**src/rtl/mem_arbiter.sv**
```systemverilog
// mem_arbiter: shares one memory slave between the CPU instruction and data ports.
// Each port has a single pending slot; one slave request is outstanding at a time.
// Data has priority, but an instruction request waiting behind starve_limit
// consecutive data grants wins the next issue point.
//
// Ports:
//   clk, rst                          clock, asynchronous active-low reset
//   imem_valid/instr/addr/wdata/wstrb instruction request (single-cycle pulse)
//   imem_rdata, imem_ready            instruction response
//   dmem_valid/instr/addr/wdata/wstrb data request (single-cycle pulse)
//   dmem_rdata, dmem_ready            data response
//   mem_valid/instr/addr/wdata/wstrb  slave request (pulse, attributes 0 when idle)
//   mem_rdata, mem_ready              slave response
module mem_arbiter #(
    parameter int unsigned starve_limit = 4
) (
    input  logic        clk,
    input  logic        rst,
    input  logic        imem_valid,
    input  logic        imem_instr,
    input  logic [31:0] imem_addr,
    input  logic [31:0] imem_wdata,
    input  logic [3:0]  imem_wstrb,
    output logic [31:0] imem_rdata,
    output logic        imem_ready,
    input  logic        dmem_valid,
    input  logic        dmem_instr,
    input  logic [31:0] dmem_addr,
    input  logic [31:0] dmem_wdata,
    input  logic [3:0]  dmem_wstrb,
    output logic [31:0] dmem_rdata,
    output logic        dmem_ready,
    output logic        mem_valid,
    output logic        mem_instr,
    output logic [31:0] mem_addr,
    output logic [31:0] mem_wdata,
    output logic [3:0]  mem_wstrb,
    input  logic [31:0] mem_rdata,
    input  logic        mem_ready
);

    typedef enum logic [1:0] {StIdle, StBusyI, StBusyD} state_e;

    localparam logic [7:0] StarveLim = 8'(starve_limit);

    state_e      state_q, state_d;
    logic        i_pend_q, i_pend_d, d_pend_q, d_pend_d;
    logic        i_instr_q, i_instr_d, d_instr_q, d_instr_d;
    logic [31:0] i_addr_q, i_addr_d, d_addr_q, d_addr_d;
    logic [31:0] i_wdata_q, i_wdata_d, d_wdata_q, d_wdata_d;
    logic [3:0]  i_wstrb_q, i_wstrb_d, d_wstrb_q, d_wstrb_d;
    logic [7:0]  starve_q, starve_d;

    logic        issue, i_cand, d_cand, grant_i, grant_d;
    logic        i_c_instr, d_c_instr;
    logic [31:0] i_c_addr, d_c_addr, i_c_wdata, d_c_wdata;
    logic [3:0]  i_c_wstrb, d_c_wstrb;

    // Candidate per port: the held slot, else a same-cycle arriving pulse.
    always_comb begin
        i_cand    = i_pend_q | imem_valid;
        i_c_instr = i_pend_q ? i_instr_q : imem_instr;
        i_c_addr  = i_pend_q ? i_addr_q  : imem_addr;
        i_c_wdata = i_pend_q ? i_wdata_q : imem_wdata;
        i_c_wstrb = i_pend_q ? i_wstrb_q : imem_wstrb;
        d_cand    = d_pend_q | dmem_valid;
        d_c_instr = d_pend_q ? d_instr_q : dmem_instr;
        d_c_addr  = d_pend_q ? d_addr_q  : dmem_addr;
        d_c_wdata = d_pend_q ? d_wdata_q : dmem_wdata;
        d_c_wstrb = d_pend_q ? d_wstrb_q : dmem_wstrb;
    end

    // A completing transaction frees the slave in the same cycle, so the next
    // request can issue back-to-back.
    always_comb begin
        issue   = (state_q == StIdle) | mem_ready;
        grant_d = issue & d_cand & ~(i_cand & (starve_q == StarveLim));
        grant_i = issue & i_cand & ~grant_d;
    end

    always_comb begin
        state_d   = state_q;
        i_pend_d  = i_pend_q;
        i_instr_d = i_instr_q;
        i_addr_d  = i_addr_q;
        i_wdata_d = i_wdata_q;
        i_wstrb_d = i_wstrb_q;
        d_pend_d  = d_pend_q;
        d_instr_d = d_instr_q;
        d_addr_d  = d_addr_q;
        d_wdata_d = d_wdata_q;
        d_wstrb_d = d_wstrb_q;
        starve_d  = starve_q;

        // A pulse into an occupied slot is dropped; the original is kept.
        if (imem_valid && !i_pend_q) begin
            i_pend_d  = 1'b1;
            i_instr_d = imem_instr;
            i_addr_d  = imem_addr;
            i_wdata_d = imem_wdata;
            i_wstrb_d = imem_wstrb;
        end
        if (dmem_valid && !d_pend_q) begin
            d_pend_d  = 1'b1;
            d_instr_d = dmem_instr;
            d_addr_d  = dmem_addr;
            d_wdata_d = dmem_wdata;
            d_wstrb_d = dmem_wstrb;
        end
        if (grant_i) i_pend_d = 1'b0;
        if (grant_d) d_pend_d = 1'b0;

        if (!i_cand || grant_i) begin
            starve_d = 8'd0;
        end else if (grant_d && starve_q != 8'hFF) begin
            starve_d = starve_q + 8'd1;
        end

        if (issue) begin
            if (grant_d) begin
                state_d = StBusyD;
            end else if (grant_i) begin
                state_d = StBusyI;
            end else begin
                state_d = StIdle;
            end
        end
    end

    always_comb begin
        mem_valid = grant_i | grant_d;
        mem_instr = 1'b0;
        mem_addr  = 32'd0;
        mem_wdata = 32'd0;
        mem_wstrb = 4'd0;
        if (grant_d) begin
            mem_instr = d_c_instr;
            mem_addr  = d_c_addr;
            mem_wdata = d_c_wdata;
            mem_wstrb = d_c_wstrb;
        end else if (grant_i) begin
            mem_instr = i_c_instr;
            mem_addr  = i_c_addr;
            mem_wdata = i_c_wdata;
            mem_wstrb = i_c_wstrb;
        end
        imem_ready = mem_ready & (state_q == StBusyI);
        dmem_ready = mem_ready & (state_q == StBusyD);
        imem_rdata = imem_ready ? mem_rdata : 32'd0;
        dmem_rdata = dmem_ready ? mem_rdata : 32'd0;
    end

    always_ff @(posedge clk or negedge rst) begin
        if (!rst) begin
            state_q   <= StIdle;
            i_pend_q  <= 1'b0;
            i_instr_q <= 1'b0;
            i_addr_q  <= 32'd0;
            i_wdata_q <= 32'd0;
            i_wstrb_q <= 4'd0;
            d_pend_q  <= 1'b0;
            d_instr_q <= 1'b0;
            d_addr_q  <= 32'd0;
            d_wdata_q <= 32'd0;
            d_wstrb_q <= 4'd0;
            starve_q  <= 8'd0;
        end else begin
            state_q   <= state_d;
            i_pend_q  <= i_pend_d;
            i_instr_q <= i_instr_d;
            i_addr_q  <= i_addr_d;
            i_wdata_q <= i_wdata_d;
            i_wstrb_q <= i_wstrb_d;
            d_pend_q  <= d_pend_d;
            d_instr_q <= d_instr_d;
            d_addr_q  <= d_addr_d;
            d_wdata_q <= d_wdata_d;
            d_wstrb_q <= d_wstrb_d;
            starve_q  <= starve_d;
        end
    end

endmodule

```
**config.mk**
```make
export PLATFORM = asap7
export DESIGN_NAME = mem_arbiter
export DESIGN_NICKNAME = d
export VERILOG_FILES = /design/src/rtl/mem_arbiter.sv
export SDC_FILE = /design/constraint.sdc
export NUM_CORES = 1
export LEC_CHECK = 0
export BUFFER_PORTS_ARGS = -buffer_cell BUFx2_ASAP7_75t_R
export CORE_ASPECT_RATIO = 0.7
export CORE_MARGIN = 2.5
export CORE_UTILIZATION = 30
export CORNER = TC
export CTS_CLUSTER_SIZE = 30
export DETAILED_ROUTE_END_ITERATION = 16
export GPL_ROUTABILITY_DRIVEN = 0
export GPL_TIMING_DRIVEN = 0
export PLACE_DENSITY = 0.59
export SYNTH_ARGS = -nofsm -noshare
export SYNTH_HDL_FRONTEND = slang
export SYNTH_SLANG_ARGS = --single-unit
export TNS_END_PERCENT = 20
```
**constraint.sdc**
```tcl
# times in ps, capacitances in fF
create_clock -name clk -period 865 [get_ports clk]
set_input_delay 86.5 -clock clk [delete_from_list [all_inputs] [get_ports clk]]
set_output_delay 86.5 -clock clk [all_outputs]
set_load 10 [all_outputs]
```
==> reports/qor.yml, run 1 <==
yosys:
  synth_cell_type_count: 23
  yosysWarnings: 1
  synth.area.top_cells: "DFFASRHQNx1 43%, AO21x1 19%, NOR2x1 19%"
  yosys.area.top_type_share: 0.432
  synth_area_per_cell_sq_um: 0.134
  async_flop_share: 1.00
  syn_area_sq_um: 132
  synth_area_leader_cell: "DFFASRHQNx1"
  synth_ff_type: "DFFASRHQNx1"
  ys_seq_area_frac: 0.432
  synth-seq-cells: 150
  synthCells: 981
sta:
  period_needed_ps: 522
  period_share: 0.603
  timing.final.setup_violations: 0
  fmax_ghz: 1.92
  slew_headroom: 0.574
  worst_pin_slew_ps: 136
  setup-tns-final_ps: 0
  final_max_slew_viol_count: 0
  hold_viol: 0
  rsz0062_at_grt: "false"
  fin_skew_ps: 5.94
route:
  wl_per_cell_um: 2.77
  drt-total-wl_um: 4440
  drt-initial-drc-count: 209
  vias: 11337
  antenna_left: 0
  dr.pass1.iters: 4
  vias_per_cell: 7.08
  post-route-drc-count: 0
place:
  port_buffers: 310
  dp.cells: 1570
  hpwl_um: 3460
power:
  power.leakage_uw: 0.123
  power_density_mw_per_mm2: 9480
  max-vdd-ir-drop_v: 0.00211
clock_network:
  cts_resized: 0
  htreeDepth: 4
  clkLatencyLatePin_ps: 80
  cts_setup_buffers: 0
  numCtsBuffers: 17
  cts_tree: "built"
  clock-sinks: 150
  clkTransAtPathRegs_ps: 13
  ctsHoldBuffers: 0
  cts_max_path_buffers: 2
  cts_root_buf: "BUFx8"
setup_path:
  crit_required_ps: 779
  critPathLaunchType: "flip-flop"
  r2r_cells: 5
  worst-r2r-setup-slack_ps: 536
  r2r_start: "starve_q[0]"
  end_kind: "output pin"
  cp.arrival_ps: 435
  cp_max_fo: 10
  critPathKind: "reg2out"
  rr_endpoint: "starve_q[5]"
die:
  dieArea_sq_um: 676
  die_w_um: 30.0
  start_util: 0.305
  rows: 64
  core_sq_um: 431
  die_y_um: 22.5
  ios: 311
global_route:
  grt_max_degree: 66
  grt_pass1_wl_um: 6390
  grt_pass1_vias: 10375
  grt_overflow: 0
  grt.total_usage: 0.0774
layout:
  nFillCells: 2226
  antenna_cells: 0
  final_common_cell: "BUFx2"
  fin_util: 0.401
  drive_gt1_frac: 0.343
  layout.nets: 1636
  layout_common_cells: "391 x BUFx2, 284 x AO21x1, 282 x NOR2x1, 150 x DFFASRHQNx1, 150 x TIEHIx1"
  finalNonFillerCells: 1602
  area_growth_pct: 31.3
outcome:
  status: "completed"
hold_path:
  hold_path.class: "in2async"
run:
  cap_viol_max_count: 0
[worst max path at each step]
stage / cells past startpoint / end / slack, ps / from
after floorplan: 6 / mem_addr[0] / 483 / starve_q[4]
after global placement: 8 / mem_addr[11] / 418 / imem_valid
after detailed placement: 8 / mem_addr[11] / 414 / imem_valid
after CTS: 7 / mem_addr[11] / 338 / starve_q[4]
after global routing: 7 / mem_addr[11] / 325 / starve_q[5]
final: 7 / mem_addr[11] / 343 / starve_q[4]
[cell usage after synthesis, types with 2 or more instances]
cell,n
AND2x2,69
AND3x1,4
AND4x1,3
AND5x1,4
AO21x1,284
AO221x2,3
AO22x1,69
BUFx2,79
BUFx3,4
DFFASRHQNx1,150
INVx1,14
NAND2x1,3
NOR2x1,282
OA211x2,2
OA21x2,2
OR3x1,2
[registers in the layout, indices dropped and copies added (netlist names)]
| name | flops |
|---|---|
| d_pend_q | 1 |
| i_instr_q | 1 |
| i_pend_q | 1 |
| d_addr_q | 32 |
| state_q | 2 |
| starve_q | 8 |
| i_wdata_q | 32 |
| d_wdata_q | 32 |
| i_wstrb_q | 4 |
| d_wstrb_q | 4 |
| d_instr_q | 1 |
| i_addr_q | 32 |
[worst max-delay path, cell delays in order, from the launching register on]
cell and delay [ps]:
DFFASRHQNx1 72, AND4x1 39, AND5x1 50, AOI21x1 38
BUFx3 45, BUFx3 31, AO22x1 34, BUFx2 39
[metrics by stage]
stage                     setup WS (ps)  total power, uW  instance area (sq um)  hold slack [ps]
after floorplan                     483             1190                    138             65.3
after global placement              418             1380                    164             77.6
after detailed placement            414             1380                    165             77.7
after CTS                           338             1650                    173             14.9
after global routing                325             1700                    173             14.5
final                               343             1640                    173             16.4
[layer usage]
metal | wire (um) | vias to the layer above | track usage
M4 | 517 | 245 | 0.0392
M1 | - | 4136 | -
M7 | 0 | - | 0
M5 | 375 | 0 | 0.0395
M3 | 1830 | 782 | 0.131
M6 | 0 | 0 | 0
M2 | 1710 | 6174 | 0.174
[power by group]
group          switching, uW  internal, uW
Clock                   92.7           170
Combinational            601           352
Sequential              84.9           337
Total                    778           858
[layout make-up]
| type | count | area (sq um) | share of cell area |
|---|---|---|---|
| buffer | 83 | 6.11 | 0.0354 |
| clock buffer | 28 | 7.04 | 0.0408 |
| clock inverter | 4 | 0.335 | 0.00194 |
| inverter | 14 | 0.612 | 0.00355 |
| multi-input combinational | 733 | 67.9 | 0.393 |
| sequential | 150 | 56.9 | 0.329 |
| tap | 128 | 3.73 | 0.0216 |
| tie | 150 | 6.56 | 0.0380 |
| timing repair buffer | 312 | 23.5 | 0.136 |
[cell families after synthesis]
group | Yosys count | synth area share
xor+xnor | 1 | 0.00122
buf+inv | 97 | 0.0511
flops | 150 | 0.432
simple gates | 368 | 0.246
other cells | 1 | 0.000333
compound gates | 364 | 0.269
Note: power is estimated with default switching activity, not from simulation.
==> inputs of run 2 (changes only) <==
- clock period: 865 -> 535 ps (I/O delays scaled with it)
==> reports/qor.yml, run 2 (synthesis results as in run 1) <==
route:
  vias_per_cell: 6.85
  post-route-drc-count: 0
  vias: 11944
  drt-total-wl_um: 4490
  wl_per_cell_um: 2.58
  dr.pass1.iters: 3
  drt-initial-drc-count: 222
  antenna_left: 0
place:
  dp.cells: 1570
  dp_slack_ps: 130
  hpwl_um: 3460
  port_buffers: 310
power:
  swShare: 0.475
  power_density_mw_per_mm2: 14600
  max-vdd-ir-drop_v: 0.00318
  power.switching_uw: 1270
  power.internal_uw: 1400
  clkPwrFrac: 0.159
  combPwrFrac: 0.585
  p_total_uw: 2670
  pwr-share-seq: 0.256
  power.leakage_uw: 0.132
setup_path:
  end_kind: "output pin"
  critPathBufInv: 3
  critPathMaxStageDelay_ps: 72
  crit_required_ps: 482
  critPathLaunchType: "flip-flop"
  r2r_start: "starve_q[0]"
  r2r_cells: 5
  critPathKind: "reg2out"
  path_common_cell: "BUFx3"
  worstSetupStartpoint: "starve_q[4]"
  worst-path-stages: 7
  cp_max_fo: 10
  cpMaxStageDelayCell: "DFFASRHQNx1"
  path_cells: "AND4x1, AND5x1, AOI21x1, BUFx3, BUFx3, AO22x1, BUFx2"
  cp_top_family: "buffers and inverters"
  cp.arrival_ps: 433
sta:
  rsz0062_at_grt: "false"
  period_needed_ps: 487
  final.setup.worst_slack_ps: 48.4
  worst_pin_slew_ps: 117
  timing.final.setup_violations: 0
  period_share: 0.909
  final_max_slew_viol_count: 0
  fmax_ghz: 2.06
  slew_headroom: 0.633
  fin_skew_ps: 5.77
  hold_viol: 0
  setup-tns-final_ps: 0
clock_network:
  numCtsBuffers: 17
  cts_max_path_buffers: 2
  clkTransAtPathRegs_ps: 13
  clkLatencyLatePin_ps: 80
  cts_root_buf: "BUFx8"
  cts_setup_buffers: 0
  htreeDepth: 4
  clock-sinks: 150
  cts_tree: "built"
layout:
  layout.nets: 1777
  finalNonFillerCells: 1743
  antenna_cells: 0
  layout_common_cells: "532 x BUFx2, 284 x AO21x1, 282 x NOR2x1, 150 x DFFASRHQNx1, 150 x TIEHIx1"
  final_common_cell: "BUFx2"
  fin_util: 0.424
  drive_gt1_frac: 0.401
  area_growth_pct: 39.1
hold_path:
  hold_start: "mem_ready"
  holdPathStages: 3
  hold_path.class: "in2reg"
die:
  die_w_um: 30.0
  core_sq_um: 431
  die_y_um: 22.5
  dieArea_sq_um: 676
  rows: 64
  start_util: 0.305
  ios: 311
global_route:
  grt_pass1_wl_um: 6570
  grt_max_degree: 66
  grt_pass1_vias: 11088
  grt.total_usage: 0.0785
  grt_overflow: 0
run:
  cap_viol_max_count: 0
outcome:
  status: "completed"
## run 2: changes by cell type in the layout (fill, tap and decap cells not counted)
| cell | before | now |
|---|---|---|
| BUFx2 | 391 | 532 |
## run 2: power by group through the flow
stage / logic [uW] / clock network, uW / registers, uW
floorplan: 1240 / 0 / 674
global placement: 1540 / 0 / 685
detailed placement: 1550 / 0 / 686
CTS: 1570 / 431 / 682
global route: 1630 / 443 / 692
finish: 1560 / 425 / 682
## run 2: worst register-to-register path: stages (launching register included)
cell and delay (ps):
DFFASRHQNx1 72, OR3x1 48, OR3x1 45, OR4x2 61
AOI211x1 39, AO221x2 44
## run 2: routing by layer
layer,GRT usage,vias to the layer above,part of all wire,wire length (um)
M7,0,-,0,0
M6,0,0,0,0
M5,0.0299,0,0.062,277
M4,0.0364,233,0.11,512
M3,0.144,841,0.44,1980
M2,0.176,6452,0.38,1720
M1,-,4418,-,-
## run 2: worst paths after layout
check	end	slack [ps]
setup / recovery	mem_addr[11]	48
hold / removal	state_q[0]	7
setup reg to reg	starve_q[5]	206
hold reg to reg	i_wdata_q[30]	78
max in group asynchronous	i_wdata_q[0]	425
min in group asynchronous	d_addr_q[12]	13
## run 2: through the flow
step | instance area (sq um) | hold WS (ps)
2_1_floorplan | 138 | 32.3
6_report | 183 | 7.47
3_5_place_dp | 165 | 69.2
3_3_place_gp | 164 | 77.6
5_1_grt | 183 | 3.52
4_1_cts | 183 | 3.10
## run 2: layout make-up
class,instances,area [sq um]
Timing Repair Buffer,453,33.8
Sequential cell,150,56.9
Clock buffer,28,7.04
Clock inverter,4,0.335
Buffer,83,6.11
Fill cell,2229,248
Tie cell,150,6.56
Multi-Input combinational cell,733,67.9
Tap cell,128,3.73
Inverter,14,0.612
## run 2: what timing repair did
item                                   4_1_cts  5_1_grt
hold buffers                               141        0
endpoints found under the hold margin      172        0
gates resized for setup                      0        0
==> inputs of run 3 (changes only) <==
- CORE_UTILIZATION: 30 -> 54
- PLACE_DENSITY: 0.59 -> 0.89
==> reports/qor.yml, run 3 (synthesis results as in run 1) <==
outcome:
  status: "complete, but fails checks"
  violations: "hold timing"
sta:
  whs_ps: -0.709
  fmax_ghz: 2.10
  fin_skew_ps: 4.78
  period_needed_ps: 476
  period_share: 0.890
  rsz0062_at_grt: "false"
  worst_pin_slew_ps: 154
  slew_headroom: 0.518
  setup-tns-final_ps: 0
  hold_viol: 1
  timing.final.setup_violations: 0
  final_max_slew_viol_count: 0
route:
  wl_m4_um: 775
  vias_per_cell: 7.22
  post-route-drc-count: 0
  drt-m2-wl_um: 1330
  vias: 12335
  drt-initial-drc-count: 299
  dr.pass1.iters: 4
  route.m3.wl_um: 1960
  drt-total-wl_um: 4370
  wl_per_cell_um: 2.56
  antenna_left: 0
run:
  cap_viol_max_count: 0
setup_path:
  critPathKind: "reg2out"
  crit_required_ps: 482
  end_kind: "output pin"
  worst-r2r-setup-slack_ps: 209
  cp_top_family: "buffers and inverters"
  critPathLaunchType: "flip-flop"
  critPathMaxStageDelay_ps: 73
  path_common_cell: "BUFx3"
  path_cells: "AND4x1, AND5x1, AOI21x1, BUFx3, BUFx3, AO22x1, BUFx2"
  cp_max_fo: 10
  cp.arrival_ps: 422
  cpMaxStageDelayCell: "DFFASRHQNx1"
  critPathBufInv: 3
clock_network:
  cts_tree: "built"
  cts_resized: 0
  htreeDepth: 4
  cts_max_path_buffers: 2
  ctsHoldBuffers: 141
  cts_setup_buffers: 0
  clkLatencyLatePin_ps: 84
  numCtsBuffers: 17
  clock-sinks: 150
  cts_root_buf: "BUFx4"
  clkTransAtPathRegs_ps: 15
global_route:
  grt_overflow: 0
  grt_pass1_wl_um: 6460
  grt.total_usage: 0.120
  grt_pass1_vias: 11245
  grt_max_degree: 55
layout:
  fin_util: 0.763
  drive_gt1_frac: 0.401
  final_common_cell: "BUFx2"
  area_growth_pct: 36.8
  layout_common_cells: "531 x BUFx2, 284 x AO21x1, 282 x NOR2x1, 150 x DFFASRHQNx1, 150 x TIEHIx1"
  antenna_cells: 0
  layout.nets: 1777
die:
  start_util: 0.558
  die_w_um: 23.7
  ios: 311
  rows: 47
  dieArea_sq_um: 427
  core_sq_um: 236
  die_y_um: 18.1
power:
  power.leakage_uw: 0.129
  max-vdd-ir-drop_v: 0.00464
  power_density_mw_per_mm2: 14300
place:
  hpwl_um: 3310
  port_buffers: 310
hold_path:
  hold_path.class: "in2async"
==> run 3: cell types whose count changed in the layout (fill, tap and decap cells not counted) <==
cell,change
BUFx4,+2
INVx4,-2
BUFx10,+15
BUFx5,-1
BUFx2,-1
BUFx16f,-16
INVx3,+3
==> run 3: worst paths after layout <==
path / start / end / cells past startpoint
setup reg to reg: starve_q[0] / starve_q[5] / 5
min in group clk: imem_wdata[14] / i_wdata_q[14] / 3
hold reg to reg: i_addr_q[25] / i_addr_q[25] / 2
setup / recovery: starve_q[4] / mem_addr[12] / 7
hold / removal: rst / d_addr_q[7] / 2
max in group asynchronous: rst / i_wstrb_q[1] / 3
==> run 3: per-layer routing <==
metal  up-vias  GRT usage
M7           -          0
M6           0          0
M5           2     0.0472
M4         234     0.0604
M3        1282      0.227
M2        6399      0.254
M1        4418          -
==> run 3: layout make-up <==
cell class / instances / area, sq um
multi-input combinational: 733 / 67.9
tie: 150 / 6.56
buffer: 83 / 6.11
clock inverter: 5 / 0.379
sequential: 150 / 56.9
timing repair buffer: 453 / 33.8
fill: 1096 / 55.8
tap: 94 / 2.74
clock buffer: 27 / 5.00
inverter: 14 / 0.612
==> run 3: metrics by stage <==
step	setup WS, ps	instances	instance area [sq um]	power, uW
floorplan	186	1130	138	1920
global placement	152	1534	163	2200
detailed placement	151	1536	164	2220
CTS	56.8	1709	180	2560
global route	41.2	1709	180	2640
finish	59.1	1709	180	2570
==> run 3: where the power goes <==
| part | switching, uW | leakage, uW | internal (uW) |
|---|---|---|---|
| combinational | 986 | 0.0955 | 582 |
| sequential | 143 | 0.0255 | 543 |
| clock | 128 | 0.00769 | 192 |
